The PDK used here is ASAP7 with modified .lib files: the timing, capacitance and power values were changed, while the .lef, .gds and wire RC files are unchanged. All results below are for the modified .lib, and differ from what the original PDK gives.

$ cat src/rtl/z_m_sca_stage.sv
// ---------------------------------------------------------------------------
// z_m_sca_stage
//   One stage of a carry-select adder. Two WIDTH-bit ripple-carry adders run
//   side by side on the same operands, one assuming carry-in 0 and one
//   assuming carry-in 1. The real carry-in (c_in) then picks one of the two
//   precomputed {carry, sum} results. That keeps c_in off the ripple path, so
//   stages can be cascaded c_out -> c_in to build wider adders.
//
//   The result is registered: {c_out, sum} = a + b + c_in, one cycle after
//   the inputs are sampled. A new operation may be issued every cycle. There
//   is no valid/ready handshake: every rising edge captures the inputs, and
//   the outputs hold until the next edge.
//
// Ports
//   clk    in   1      system clock, rising edge
//   rst_n  in   1      asynchronous active-low reset; clears sum and c_out
//   a      in   WIDTH  operand A, unsigned
//   b      in   WIDTH  operand B, unsigned
//   c_in   in   1      carry-in; selects the precomputed result
//   sum    out  WIDTH  registered sum bits [WIDTH-1:0]
//   c_out  out  1      registered carry-out (bit WIDTH of a+b+c_in)
// ---------------------------------------------------------------------------
module z_m_sca_stage #(
  parameter int WIDTH = 4
) (
  input  logic             clk,
  input  logic             rst_n,
  input  logic [WIDTH-1:0] a,
  input  logic [WIDTH-1:0] b,
  input  logic             c_in,
  output logic [WIDTH-1:0] sum,
  output logic             c_out
);

  // Carry chains: bit i is the carry into full adder i, and bit WIDTH is the
  // carry out of the chain.
  logic [WIDTH:0]   carry0;
  logic [WIDTH:0]   carry1;
  logic [WIDTH-1:0] s0;
  logic [WIDTH-1:0] s1;

  // Both ripple chains live in one process. Each carry is written before it
  // is read, so the chain evaluates in a single pass.
  always_comb begin
    carry0    = '0;
    carry1    = '0;
    s0        = '0;
    s1        = '0;
    carry0[0] = 1'b0;
    carry1[0] = 1'b1;
    for (int i = 0; i < WIDTH; i++) begin
      s0[i]       = a[i] ^ b[i] ^ carry0[i];
      carry0[i+1] = (a[i] & b[i]) | (carry0[i] & (a[i] ^ b[i]));
      s1[i]       = a[i] ^ b[i] ^ carry1[i];
      carry1[i+1] = (a[i] & b[i]) | (carry1[i] & (a[i] ^ b[i]));
    end
  end

  // Select mux: c_in picks the precomputed result.
  logic [WIDTH-1:0] sel_sum;
  logic             sel_carry;

  always_comb begin
    sel_sum   = s0;
    sel_carry = carry0[WIDTH];
    if (c_in) begin
      sel_sum   = s1;
      sel_carry = carry1[WIDTH];
    end
  end

  // Output registers. Reset clears them immediately, so any pending result
  // is discarded.
  always_ff @(posedge clk or negedge rst_n) begin
    if (!rst_n) begin
      sum   <= '0;
      c_out <= 1'b0;
    end else begin
      sum   <= sel_sum;
      c_out <= sel_carry;
    end
  end

endmodule

$ cat config.mk
export PLATFORM = asap7
export DESIGN_NAME = z_m_sca_stage
export DESIGN_NICKNAME = d
export VERILOG_FILES = /design/src/rtl/z_m_sca_stage.sv
export SDC_FILE = /design/constraint.sdc
export NUM_CORES = 1
export LEC_CHECK = 0
export BUFFER_PORTS_ARGS = -buffer_cell BUFx2_ASAP7_75t_R
export CAP_MARGIN = 20
export CORE_AREA = 1 1 5.1 5.3
export CORNER = TC
export DETAILED_ROUTE_END_ITERATION = 8
export DIE_AREA = 0 0 6.1 6.3
export PLACE_DENSITY_LB_ADDON = 0.15
export SLEW_MARGIN = 20
export SYNTH_ARGS = -nofsm -noshare
export SYNTH_HDL_FRONTEND = slang
export SYNTH_SLANG_ARGS = --single-unit
export TC_NLDM_LIB_FILES = /design/modified/asap7sc7p5t_AO_RVT_TT_nldm_211120.lib /design/modified/asap7sc7p5t_INVBUF_RVT_TT_nldm_220122.lib /design/modified/asap7sc7p5t_OA_RVT_TT_nldm_211120.lib /design/modified/asap7sc7p5t_SIMPLE_RVT_TT_nldm_211120.lib /design/modified/asap7sc7p5t_SEQ_RVT_TT_nldm_220123.lib
export TNS_END_PERCENT = 5
$ cat constraint.sdc
# times in ps, capacitances in fF
create_clock -name clk -period 419 [get_ports clk]
set_input_delay 41.9 -clock clk [delete_from_list [all_inputs] [get_ports clk]]
set_output_delay 41.9 -clock clk [all_outputs]
set_load 10 [all_outputs]
$ cat asap7_excerpts/config.mk
# Some lines of asap7/config.mk
# A value set with ?= is a default, which the design's own settings replace.
export DONT_USE_CELLS          = *x1p*_ASAP7* *xp*_ASAP7*
export DONT_USE_CELLS          += SDF* ICG*
export MIN_ROUTING_LAYER       ?= M2
export MIN_CLK_ROUTING_LAYER   ?= M4
export MAX_ROUTING_LAYER       ?= M7
$ cat asap7_excerpts/tech.lef
# Some lines of asap7/lef/asap7_tech_1x_201209.lef
LAYER M1
  TYPE ROUTING ;
  DIRECTION VERTICAL ;
  PITCH 0.036 ;
  WIDTH 0.018 ;
END M1
LAYER M2
  TYPE ROUTING ;
  DIRECTION HORIZONTAL ;
  WIDTH 0.018 ;
  PITCH 0.045 0.036 ;
END M2
LAYER M3
  TYPE ROUTING ;
  DIRECTION VERTICAL ;
  PITCH 0.036 ;
  WIDTH 0.018 ;
END M3
LAYER M4
  TYPE ROUTING ;
  DIRECTION HORIZONTAL ;
  PITCH 0.048 ;
  WIDTH 0.024 ;
END M4
LAYER M5
  TYPE ROUTING ;
  DIRECTION VERTICAL ;
  PITCH 0.048 ;
  WIDTH 0.024 ;
END M5
LAYER M6
  TYPE ROUTING ;
  DIRECTION HORIZONTAL ;
  PITCH 0.064 ;
  WIDTH 0.032 ;
END M6
LAYER M7
  TYPE ROUTING ;
  DIRECTION VERTICAL ;
  PITCH 0.064 ;
  WIDTH 0.032 ;
  TYPE ROUTING ;
  DIRECTION VERTICAL ;
END M7
# Some lines of asap7/lef/asap7sc7p5t_28_R_1x_220121a.lef
SITE asap7sc7p5t
  CLASS CORE ;
  SIZE 0.054 BY 0.270 ;
END asap7sc7p5t
$ cat asap7_excerpts/setRC.tcl
# Some lines of asap7/setRC.tcl
# Resistance in kohm and capacitance in fF, per um of wire. Final timing uses extracted values instead.
set_layer_rc -layer M2 -resistance 4.62311E-02 -capacitance 1.84542E-01
set_layer_rc -layer M3 -resistance 3.63251E-02 -capacitance 1.53955E-01
set_layer_rc -layer M4 -resistance 2.03083E-02 -capacitance 1.89434E-01
set_layer_rc -layer M5 -resistance 1.93005E-02 -capacitance 1.71593E-01
set_layer_rc -layer M6 -resistance 1.18619E-02 -capacitance 1.76146E-01
set_layer_rc -layer M7 -resistance 1.25311E-02 -capacitance 1.47030E-01
set_wire_rc -signal -resistance 3.23151E-02 -capacitance 1.73323E-01
set_wire_rc -clock -resistance 5.13971E-02 -capacitance 1.44549E-01
$ cat asap7_excerpts/modified/cells.lib
/* modified .lib (not the original values) */
/* Excerpt of the modified library that the flow read. Cells: for some kinds of gate, the type with
   the most instances after synthesis (run 1). It also covers part of the worst setup path after
   synthesis (run 1). Delay tables are given for some arcs of that path, cut to the rows and columns
   near its slews and loads. Where several tables fit an arc's edges, the slowest sets its delay;
   tables that set no delay on this path are left out. Further tables are examples, with their first
   few index points only. Units and nominal conditions, the same in each file, are given once.
   Everything else is left out. */
/* /design/modified/asap7sc7p5t_INVBUF_RVT_TT_nldm_220122.lib (modified) */
library (asap7sc7p5t_INVBUF_RVT_TT_nldm_211120) {
  delay_model : table_lookup;
  capacitive_load_unit (1,ff);
  leakage_power_unit : "1pW";
  time_unit : "1ps";
  voltage_unit : "1V";
  nom_voltage : 0.7;
  lu_table_template (delay_template_7x7_x1) {
    variable_1 : input_net_transition;
    variable_2 : total_output_net_capacitance;
  }
  power_lut_template (power_template_7x7_x1) {
    variable_1 : input_transition_time;
    variable_2 : total_output_net_capacitance;
  }
  cell (INVx1_ASAP7_75t_R) {
    area : 0.04374;
    leakage_power () {
      value : 62.9253;
    }
    pin (Y) {
      direction : output;
      function : "!A";
      timing () {
        related_pin : "A";
        timing_sense : negative_unate;
        timing_type : combinational;
        cell_rise (delay_template_7x7_x1) {
          index_1 ("10, 20, 40");
          index_2 ("0.72, 1.44");
          values ( \
            "14.7889, 19.747", \
            "19.7084, 25.9566", \
            "26.6728, 35.1876" \
          );
        }
        cell_fall (delay_template_7x7_x1) {
          index_1 ("40, 80, 160");
          index_2 ("0.72, 1.44, 2.88, 5.76");
          values ( \
            "22.5573, 30.2984, 41.7914, 59.5833", \
            "29.5078, 40.3204, 56.4342, 80.1422", \
            "38.2814, 53.1061, 75.4213, 108.338" \
          );
        }
      }
      internal_power () {
        related_pin : "A";
        rise_power (power_template_7x7_x1) {
          index_1 ("5, 10, 20");
          index_2 ("0.72, 1.44");
          values ( \
            "0.186011, 0.190878", \
            "0.177843, 0.182434", \
            "0.174978, 0.177881" \
          );
        }
      }
    }
    pin (A) {
      direction : input;
      capacitance : 0.564134;
    }
  }
}
/* /design/modified/asap7sc7p5t_SIMPLE_RVT_TT_nldm_211120.lib (modified) */
library (asap7sc7p5t_SIMPLE_RVT_TT_nldm_211120) {
  lu_table_template (delay_template_7x7_x1) {
    variable_1 : input_net_transition;
    variable_2 : total_output_net_capacitance;
  }
  power_lut_template (power_template_7x7_x1) {
    variable_1 : input_transition_time;
    variable_2 : total_output_net_capacitance;
  }
  cell (FAx1_ASAP7_75t_R) {
    area : 0.20412;
    leakage_power () {
      value : 286.455;
    }
    pin (CON) {
      direction : output;
      function : "(!A * !B) + (!A * !CI) + (!B * !CI)";
      timing () {
        related_pin : "CI";
        timing_sense : negative_unate;
        timing_type : combinational;
        when : "(!A * B)";
        cell_rise (delay_template_7x7_x1) {
          index_1 ("10, 20, 40, 80");
          index_2 ("0.72, 1.44, 2.88");
          values ( \
            "28.3019, 36.4874, 52.6044", \
            "32.5573, 40.8657, 56.9608", \
            "41.5706, 50.1733, 66.2759", \
            "54.2017, 65.7907, 84.9156" \
          );
        }
      }
      internal_power () {
        related_pin : "CI";
        when : "(!A * B)";
        rise_power (power_template_7x7_x1) {
          index_1 ("5, 10");
          index_2 ("0.72, 1.44");
          values ( \
            "0.294923, 0.296068", \
            "0.292837, 0.293845" \
          );
        }
      }
    }
    pin (SN) {
      direction : output;
      function : "(A * B * !CI) + (A * !B * CI) + (!A * B * CI) + (!A * !B * !CI)";
      timing () {
        related_pin : "CON";
        timing_sense : negative_unate;
        timing_type : combinational_fall;
        when : "(A * B * !CI)";
        cell_fall (delay_template_7x7_x1) {
          index_1 ("40, 80");
          index_2 ("0.72, 1.44");
          values ( \
            "25.7841, 32.6762", \
            "33.588, 43.0731" \
          );
        }
      }
    }
    pin (A) {
      direction : input;
      capacitance : 2.08273;
    }
    pin (B) {
      direction : input;
      capacitance : 2.27625;
    }
    pin (CI) {
      direction : input;
      capacitance : 1.70368;
    }
  }
  cell (MAJx2_ASAP7_75t_R) {
    area : 0.13122;
    pin (Y) {
      direction : output;
      function : "(A * B) + (A * C) + (B * C)";
      timing () {
        related_pin : "B";
        timing_sense : positive_unate;
        timing_type : combinational;
        when : "(A * !C)";
        cell_fall (delay_template_7x7_x1) {
          index_1 ("5, 10");
          index_2 ("1.44, 2.88");
          values ( \
            "40.6097, 45.6448", \
            "42.3369, 47.3228" \
          );
        }
      }
    }
    pin (A) {
      direction : input;
      capacitance : 0.681285;
    }
    pin (B) {
      direction : input;
      capacitance : 1.28559;
    }
    pin (C) {
      direction : input;
      capacitance : 1.09327;
    }
  }
  cell (TIEHIx1_ASAP7_75t_R) {
    area : 0.04374;
    leakage_power () {
      value : 1.42047;
    }
    pin (H) {
      direction : output;
      function : "1";
    }
  }
  cell (XNOR2x1_ASAP7_75t_R) {
    area : 0.17496;
    leakage_power () {
      value : 336.905;
    }
    pin (Y) {
      direction : output;
      function : "(A * B) + (!A * !B)";
      timing () {
        related_pin : "A";
        timing_sense : positive_unate;
        timing_type : combinational;
        when : "B";
        cell_rise (delay_template_7x7_x1) {
          index_1 ("5, 10");
          index_2 ("0.72, 1.44");
          values ( \
            "23.8254, 26.5113", \
            "25.5998, 28.1675" \
          );
        }
      }
    }
    pin (A) {
      direction : input;
      capacitance : 1.398;
    }
    pin (B) {
      direction : input;
      capacitance : 1.39504;
    }
  }
}
/* /design/modified/asap7sc7p5t_SEQ_RVT_TT_nldm_220123.lib (modified) */
library (asap7sc7p5t_SEQ_RVT_TT_nldm_220123) {
  lu_table_template (delay_template_7x7) {
    variable_1 : input_net_transition;
    variable_2 : total_output_net_capacitance;
  }
  power_lut_template (passive_power_template_7x1) {
    variable_1 : input_transition_time;
  }
  cell (DFFASRHQNx1_ASAP7_75t_R) {
    area : 0.37908;
    leakage_power () {
      value : 530.941;
    }
    pin (QN) {
      direction : output;
      function : "IQN";
      timing () {
        related_pin : "CLK";
        timing_sense : non_unate;
        timing_type : rising_edge;
        cell_rise (delay_template_7x7) {
          index_1 ("5, 10");
          index_2 ("0.72, 1.44, 2.88");
          values ( \
            "56.9275, 62.6846, 72.1518", \
            "58.8419, 64.5971, 74.0707" \
          );
        }
      }
    }
    pin (CLK) {
      direction : input;
      capacitance : 0.536963;
      internal_power () {
        when : "(!D * !RESETN * !SETN * !QN)";
        rise_power (passive_power_template_7x1) {
          index_1 ("5, 10");
          values ( \
            "0.237642, 0.235056" \
          );
        }
      }
    }
    pin (D) {
      direction : input;
      capacitance : 0.651548;
    }
    pin (RESETN) {
      direction : input;
      capacitance : 0.858156;
    }
    pin (SETN) {
      direction : input;
      capacitance : 1.25216;
    }
    ff (IQN,IQNN) {
      clear : "!SETN";
      clocked_on : "CLK";
      next_state : "!D";
      preset : "!RESETN";
    }
  }
}
Results with the modified .lib:
# Use of the excerpt's cells after synthesis (run 1)
# cell_type count area_um2
set synth_cell_usage {}
lappend synth_cell_usage {INVx1 11 0.481}
lappend synth_cell_usage {DFFASRHQNx1 5 1.895}
lappend synth_cell_usage {FAx1 3 0.612}
lappend synth_cell_usage {XNOR2x1 2 0.350}
lappend synth_cell_usage {MAJx2 1 0.131}
lappend synth_cell_usage {TIEHIx1 1 0.044}
lappend synth_cell_usage {total 23 3.514}

# Worst setup path after synthesis (run 1), arc by arc
# Ideal clock, no wire load.
dict set report synth_path_start {
  kind {in2reg}
  port_arrival_ps 41.9
}
# cell_type arc edge_in_out input_transition_ps load_cap_fF arc_delay_ps
set synth_arcs {}
lappend synth_arcs {MAJx2 {B to Y} {fall to fall} 0.0 1.70 39.8}
lappend synth_arcs {FAx1 {CI to CON} {fall to rise} 18.6 0.56 30.1}
lappend synth_arcs {INVx1 {A to Y} {rise to fall} 46.9 1.70 34.3}
lappend synth_arcs {FAx1 {CI to CON} {fall to rise} 37.9 0.56 38.8}
lappend synth_arcs {INVx1 {A to Y} {rise to fall} 53.7 1.70 36.1}
lappend synth_arcs {FAx1 {CI to CON} {fall to rise} 40.2 0.56 39.8}
lappend synth_arcs {FAx1 {CON to SN} {rise to fall} 54.6 0.56 26.9}
lappend synth_arcs {INVx1 {A to Y} {fall to rise} 39.6 0.65 25.7}
dict set report synth_path_end {
  t_arrival_ps 313.5
  required_time_ps 390.3
  slack_ps 76.9
}

Results with the modified .lib:
==> run metrics, run 1 <==
status complete, no violations; Fmax 3030 MHz; die area 38.4 µm²; Syn Area/Cell 0.153 µm²; filler cell count 92; starting density of the core 0.214; number of CTS-inserted buffers 3; period utilisation layout 0.788; CP Data Required Time 446 ps; post-synth design cell area 3.51 µm²; M4 routed WL 14 µm; Pleak 0.00454 µW; critical path startpoint category input pin; register area share after synthesis 0.539; WHS 9.37 ps; CP max FO 2; core box area 16.4 µm²; share of cells above drive strength 1 0.426; row count 15; number of global-route vias before repair 244; RSZ-0062 raised after global routing false; DR top layer M5; Synth Warn # 1; relative slew slack 0.775; DR vias/cell 2.87; largest net degree at the start of global routing 6; gr ovfl total 0; Final min period 330 ps; die width 6.10 µm; clock buffer depth 2; CTS sink count 5; count of final setup violators 0; Fin Setup TNS 0 ps; H-tree levels 1; Hold Vio Cnt, Final 0; Synth cell types 6; vias 221; Worst Setup Path Type input pin to register; WL/cell 0.675 µm; CTS Root Buffer Type BUFx2; CTS tree done; dpl hpwl 50.9 µm; Final Max Slew Viols 0; final WL 52 µm; worst hold-check path type input pin to async pin; pwr dens 7840 nW/µm²; peak supply drop 0.00168 V; Final Net Count 62; GP Congestion 0.483; crit path DAT 357 ps; register bit total from synthesis 5; Max Cap Viol 0; PortBufs 15; setup bufs post-CTS 0; synthesized instance count 23; Die Y 6.30 µm; M3 WL 18 µm; number of inserted diodes 0; wl on M2 12 µm; Routed Antenna Nets 0; GRT Resource Usage Total 0.0202; number of I/O pins 16; DRC viols 0; drt pass-1 iters 2; worst-margin pin slew 71.9 ps; Worst setup EP type register; first-pass GRT wire length 87 µm; clock-pin slew on the worst setup and hold paths 18 ps; Layout Area Growth over Synthesis 70.5%; drt initial violations 6
power breakdown:
part | internal, µW | total (µW) | switching [µW]
combinational | 6.42 | 20.3 | 13.9
clock | 7.00 | 12.6 | 5.60
sequential | 13.4 | 14.0 | 0.581
total | 26.9 | 47.0 | 20.1
layer usage:
layer / up-vias / track usage
M2: 108 / 0.0269
M3: 18 / 0.0244
M4: 5 / 0.0229
M6: 0 / 0
M7: - / 0
M5: 0 / 0.0316
M1: 90 / -
worst max-delay path: stages:
cell and delay [ps]:
BUFx2 28, MAJx2 48, FAx1 31, INVx1 34, FAx1 40, INVx1 37
FAx1 69, INVx1 27
cells in the mapped netlist:
master        n  area share
INVx1        11        0.14
DFFASRHQNx1   5        0.54
FAx1          3        0.17
XNOR2x1       2        0.10
MAJx2         1       0.037
TIEHIx1       1       0.012
final cells by class:
| class | count | area, µm² | area share |
|---|---|---|---|
| Clock buffer | 3 | 0.219 | 0.0365 |
| Timing Repair Buffer | 16 | 1.17 | 0.195 |
| Tie cell | 5 | 0.219 | 0.0365 |
| Sequential cell | 5 | 1.90 | 0.316 |
| Inverter | 11 | 0.481 | 0.0803 |
| Multi-Input combinational cell | 6 | 1.09 | 0.182 |
| Clock inverter | 1 | 0.0437 | 0.00730 |
| Tap cell | 30 | 0.875 | 0.146 |
registers in the layout, summed over array words and instances, names as in the netlist:
register	cells
sum	4
c_out	1
cells by family (layout without fill, tap and decap cells):
kind of cell	count (synthesis)	after routing	synth area share
other	1	5	0.0124
adders and majority gates	4	4	0.212
xor gates and xnor gates	2	2	0.0996
DFF	5	5	0.539
buffers and inverters	11	31	0.137
per-stage QoR:
stage	power [µW]	worst slack [ps]	instance area [µm²]	cells	util
2_1_floorplan	29.4	76.9	3.69	27	-
3_3_place_gp	34.5	32.7	5.66	72	0.345
3_5_place_dp	34.7	28.4	5.66	72	0.345
4_1_cts	47.4	84.2	5.99	77	0.365
5_1_grt	48.8	74.9	5.99	77	0.365
6_report	47.0	88.8	5.99	77	0.365
worst paths after layout:
path / from / endpoint / slack [ps] / cells past startpoint
max: b[0] / sum[3] / 89 / 8
min: rst_n / sum[2] / 9 / 2
max in group asynchronous: rst_n / sum[1] / 394 / 2
min in group clk: a[0] / sum[0] / 10 / 2
what timing repair did:
item | in CTS | in global routing
hold buffers | 1 | 0
gates resized for setup | 0 | 0
endpoints found under the hold margin | 5 | 0
placed cells by master (no fill, tap or decap):
cell	netlist	final
BUFx2	0	19
INVx1	11	12
DFFASRHQNx1	5	5
TIEHIx1	1	5
FAx1	3	3
XNOR2x1	2	2
MAJx2	1	1
Note: power is estimated with default switching activity, not from simulation.
==> run 2: changes to the inputs <==
- clock period: 419 -> 310 ps (I/O delays scaled with it)
Results with the modified .lib:
==> run metrics, run 2 (synthesis results as in run 1) <==
drt initial violations 0 (was 6); status complete, no violations (unchanged); Final Net Count 66 (was 62); slowest stage cell, crit path FAx1 (unchanged); CP delay by family, top adder cells (unchanged); most frequent cells in the layout BUFx2 (17), INVx1 (12), DFFASRHQNx1 (5), TIEHIx1 (5) (was BUFx2 (19), INVx1 (12), DFFASRHQNx1 (5), TIEHIx1 (5), FAx1 (3)); final WL 56 µm (was 52 µm); starting density of the core 0.214 (unchanged); H-tree levels 1 (unchanged); vias 243 (was 221); CP Data Required Time 337 ps (was 446 ps); Routed Antenna Nets 0 (unchanged); share of cells above drive strength 1 0.471 (was 0.426); crit-path cells BUFx12f, MAJx2, FAx1, INVx1, FAx1, INVx1, FAx1, INVx1 (was BUFx2, MAJx2, FAx1, INVx1, FAx1, INVx1, FAx1, INVx1); WL/cell 0.691 µm (was 0.675 µm); period utilisation layout 0.994; count of final setup violators 0 (unchanged); CP max FO 2 (unchanged); drt pass-1 iters 1 (was 2); largest net degree at the start of global routing 6 (unchanged); dpl hpwl 52.9 µm (was 50.9 µm); Worst Slack Setup Final 1.97 ps (was 88.8 ps); clock buffer depth 2 (unchanged); Pwr Total 65.8 µW (was 47.0 µW); pre-CTS setup slack -66.0 ps (was 28.4 ps); peak supply drop 0.00200 V (was 0.00168 V); final instance area 6.78 µm² (was 5.99 µm²); gr ovfl total 0 (unchanged); placed cell areas 5.83 µm² (was 5.66 µm²); most flop-heavy register sum (unchanged); DR vias/cell 3.00 (was 2.87); CTS tree done (unchanged); Worst setup EP type register (unchanged); first-pass GRT wire length 104 µm (was 87 µm); GP Congestion 0.483 (about the same); clock-pin slew on the worst setup and hold paths 17 ps (was 18 ps); die width 6.10 µm (unchanged); crit path DAT 335 ps (was 357 ps); Fmax 3250 MHz; Die Y 6.30 µm (unchanged); max reg flops 4 (unchanged); core box area 16.4 µm² (unchanged); pwr dens 9710 nW/µm² (was 7840 nW/µm²); number of inserted diodes 0 (unchanged); commonest non-fill, non-tap cell in the layout BUFx2 (unchanged); RSZ-0062 raised after global routing true (was false); Max Cap Viol 0 (unchanged); Hold Vio Cnt, Final 0 (unchanged); Layout Area Growth over Synthesis 92.9% (was 70.5%); number of I/O pins 16 (unchanged); DRC viols 0 (unchanged); Buf+Inv Stages, Crit Path 4 (unchanged); CTS sink count 5 (unchanged); CTS Root Buffer Type BUFx2 (unchanged); worst hold-check path type input pin to register (was input pin to async pin); CP max stage delay 71 ps (was 69 ps); worst-margin pin slew 71.5 ps (was 71.9 ps); number of CTS-inserted buffers 3 (unchanged); relative slew slack 0.777 (was 0.775); row count 15 (unchanged); Pleak 0.00621 µW (was 0.00454 µW); critical path startpoint category input pin (unchanged); Largest regs sum x4, c_out x1 (unchanged); die area 38.4 µm² (unchanged); Final min period 308 ps; Final Max Slew Viols 0 (unchanged); PortBufs 15 (unchanged); number of global-route vias before repair 279 (was 244); Worst Setup Path Type input pin to register (unchanged); GRT Resource Usage Total 0.0235 (was 0.0202)
## run 2: per-layer routing
| layer | vias to the layer above | GRT usage | routed length (µm) |
|---|---|---|---|
| M1 | 100 | - | - |
| M2 | 114 | 0.0322 | 13 |
| M3 | 20 | 0.0358 | 22 |
| M4 | 9 | 0.0206 | 13 |
| M5 | 0 | 0.0316 | 7 |
| M6 | 0 | 0 | 0 |
| M7 | - | 0 | 0 |
## run 2: per-stage QoR
step                setup TNS [ps]  instances   util  hold WS, ps
floorplan                    -21.2         27      -         7.51
global placement             -83.9         74  0.356         33.0
detailed placement           -88.1         74  0.356         33.2
CTS                          -9.42         80  0.401         12.5
global route                 -12.2         81  0.413         12.3
finish                           0         81  0.413         14.2
## run 2: final timing paths
path	startpoint	to	slack (ps)	depth (start not counted)
max in group asynchronous	rst_n	c_out	272	3
min in group asynchronous	rst_n	sum[2]	22	3
max	b[0]	sum[3]	2	8
min	a[0]	sum[0]	14	3
## run 2: power breakdown
part / total [µW] / switching, µW / leakage, µW / internal, µW
clock: 16.9 / 7.46 / 0.000318 / 9.45
combinational: 29.9 / 19.0 / 0.00424 / 10.9
sequential: 18.9 / 0.767 / 0.00166 / 18.2
total: 65.8 / 27.2 / 0.00621 / 38.6
## run 2: tightest hold or removal path, delay by kind of cell
kind | cells | cell delay, ps
buffers and inverters | 2 | 38
XOR/XNOR | 1 | 11
## run 2: what timing repair did
item                       4_1_cts  5_1_grt
hold endpoints to repair         5        0
gates resized for setup         10        1
pin swaps                        4        4
setup buffers                    0        1
hold buffers                     2        0
setup endpoints to repair        1        1
## run 2: area by class of cell
class,count,area [µm²]
inverters,11,0.481
clock inverters,1,0.0437
tie cells,5,0.219
flip-flops and latches,5,1.90
fillers,95,9.62
repair buffers,20,1.95
clock buffers,3,0.219
well taps,30,0.875
multi-input cells,6,1.09
==> run 3: changes to the inputs <==
- CAP_MARGIN: 20 -> 25
- GPL_TIMING_DRIVEN: unset -> 0
Results with the modified .lib:
==> run metrics, run 3 (synthesis results as in run 1) <==
GP Congestion 0.483 (about the same); CP max stage delay 69 ps (was 71 ps); Final Net Count 65 (was 66); worst hold-check path type input pin to register (unchanged); Worst setup EP type register (unchanged); CP Data Required Time 337 ps (about the same); critical path startpoint category input pin (unchanged); drt pass-1 iters 2 (was 1); GRT Resource Usage Total 0.0218 (was 0.0235); hold depth 3 (unchanged); count of final setup violators 0 (unchanged); slowest stage cell, crit path FAx1 (unchanged); Fin Setup TNS 0 ps (unchanged); PortBufs 15 (unchanged); number of global-route vias before repair 257 (was 279); H-tree levels 1 (unchanged); number of CTS-inserted buffers 3 (unchanged); period utilisation layout 0.984 (was 0.994); most flop-heavy register sum (unchanged); CP max FO 2 (unchanged); CTS tree done (unchanged); core box area 16.4 µm² (unchanged); Worst Hold Launch c_in (was a[0]); max reg flops 4 (unchanged); number of inserted diodes 0 (unchanged); CTS Root Buffer Type BUFx2 (unchanged); status complete, no violations (unchanged); die width 6.10 µm (unchanged); first-pass GRT wire length 95 µm (was 104 µm); starting density of the core 0.214 (unchanged); CTS sink count 5 (unchanged); Die Y 6.30 µm (unchanged); WL/cell 0.688 µm (was 0.691 µm); Multi-input gate area 1.09 µm² (unchanged); vias 234 (was 243); Fmax 3280 MHz (was 3250 MHz); Max Cap Viol 0 (unchanged); crit-path cells BUFx12f, MAJx2, FAx1, INVx1, FAx1, INVx1, FAx1, INVx1 (unchanged); row count 15 (unchanged); DR vias/cell 2.93 (was 3.00); most frequent cells in the layout BUFx2 (17), INVx1 (12), DFFASRHQNx1 (5), TIEHIx1 (5) (unchanged); Pleak 0.00636 µW (was 0.00621 µW); crit path DAT 332 ps (was 335 ps); gr ovfl total 0 (unchanged); fin cells 80 (was 81); Largest regs sum x4, c_out x1 (unchanged); Layout Area Growth over Synthesis 93.8% (was 92.9%); filler cell count 93 (was 95); peak supply drop 0.00228 V (was 0.00200 V); pre-CTS setup slack -69.8 ps (was -66.0 ps); die area 38.4 µm² (unchanged); Seq. cell area 1.90 µm² (unchanged); Final min period 305 ps (was 308 ps); clock buffer depth 2 (unchanged); share of cells above drive strength 1 0.460 (was 0.471); largest net degree at the start of global routing 6 (unchanged); commonest non-fill, non-tap cell in the layout BUFx2 (unchanged); Buf+Inv Stages, Crit Path 4 (unchanged); pwr dens 9700 nW/µm² (was 9710 nW/µm²); Worst Slack Setup Final 4.84 ps (was 1.97 ps); relative slew slack 0.775 (was 0.777); Final Max Slew Viols 0 (unchanged); final WL 55 µm (was 56 µm); DP Cell Count 72 (was 74); clock-pin slew on the worst setup and hold paths 17 ps (about the same); Worst Setup Path Type input pin to register (unchanged); Worst Hold End sum[0] (unchanged); number of I/O pins 16 (unchanged); CP delay by family, top adder cells (unchanged); RSZ-0062 raised after global routing true (unchanged); worst-margin pin slew 71.9 ps (was 71.5 ps); DRC viols 0 (unchanged); Routed Antenna Nets 0 (unchanged); Hold Vio Cnt, Final 0 (unchanged); dpl hpwl 50.9 µm (was 52.9 µm); drt initial violations 6 (was 0)
-- run 3: cell types whose count changed in the layout (fill, tap and decap cells not counted), sizes merged --
cell  before  now
BUF       23   22
-- run 3: tightest hold or removal path, stage by stage --
cell and delay (ps):
BUFx12f 19, XNOR2x1 17, XNOR2x1 13
-- run 3: timing repair --
action | CTS | global route
gates resized for setup | 11 | 1
setup buffers | 1 | 1
hold endpoints to repair | 5 | 0
pin swaps | 4 | 4
hold buffers | 2 | 0
endpoints found under the setup margin | 1 | 1
-- run 3: worst max-delay path by stage --
stage               start     end  slack, ps  cells past startpoint
floorplan            b[0]  sum[3]        -21                      7
global placement     b[0]  sum[3]        -65                      8
detailed placement   b[0]  sum[3]        -70                      8
CTS                  a[0]  sum[3]         -8                      8
global route         b[0]  sum[3]         -8                      8
finish               b[0]  sum[3]          5                      8
-- run 3: power by group --
group	internal (µW)	total [µW]	switching, µW
clock network	9.46	17.0	7.57
registers	18.2	19.0	0.785
logic	11.1	30.0	18.9
-- run 3: stage by stage --
step	total power (µW)	hold slack, ps	cell area [µm²]	util
floorplan	39.8	7.51	3.69	-
global placement	46.6	33.0	5.66	0.345
detailed placement	46.9	33.1	5.66	0.345
CTS	66.1	12.7	6.60	0.403
global route	68.6	12.3	6.81	0.415
finish	66.0	13.6	6.81	0.415
-- run 3: cell type report --
class | instances | area share
timing repair buffer | 19 | 0.291
tap | 30 | 0.128
clock buffer | 3 | 0.0321
clock inverter | 1 | 0.00642
tie | 5 | 0.0321
multi-input combinational | 6 | 0.161
sequential | 5 | 0.278
inverter | 11 | 0.0707
-- run 3: per-layer routing --
metal / vias up / routed length [µm] / share of wire / GRT usage
M1: 97 / - / - / -
M2: 114 / 11 / 0.20 / 0.0280
M3: 18 / 21 / 0.38 / 0.0285
M4: 5 / 15 / 0.27 / 0.0252
M5: 0 / 6 / 0.11 / 0.0316
M6: 0 / 0 / 0 / 0
M7: - / 0 / 0 / 0
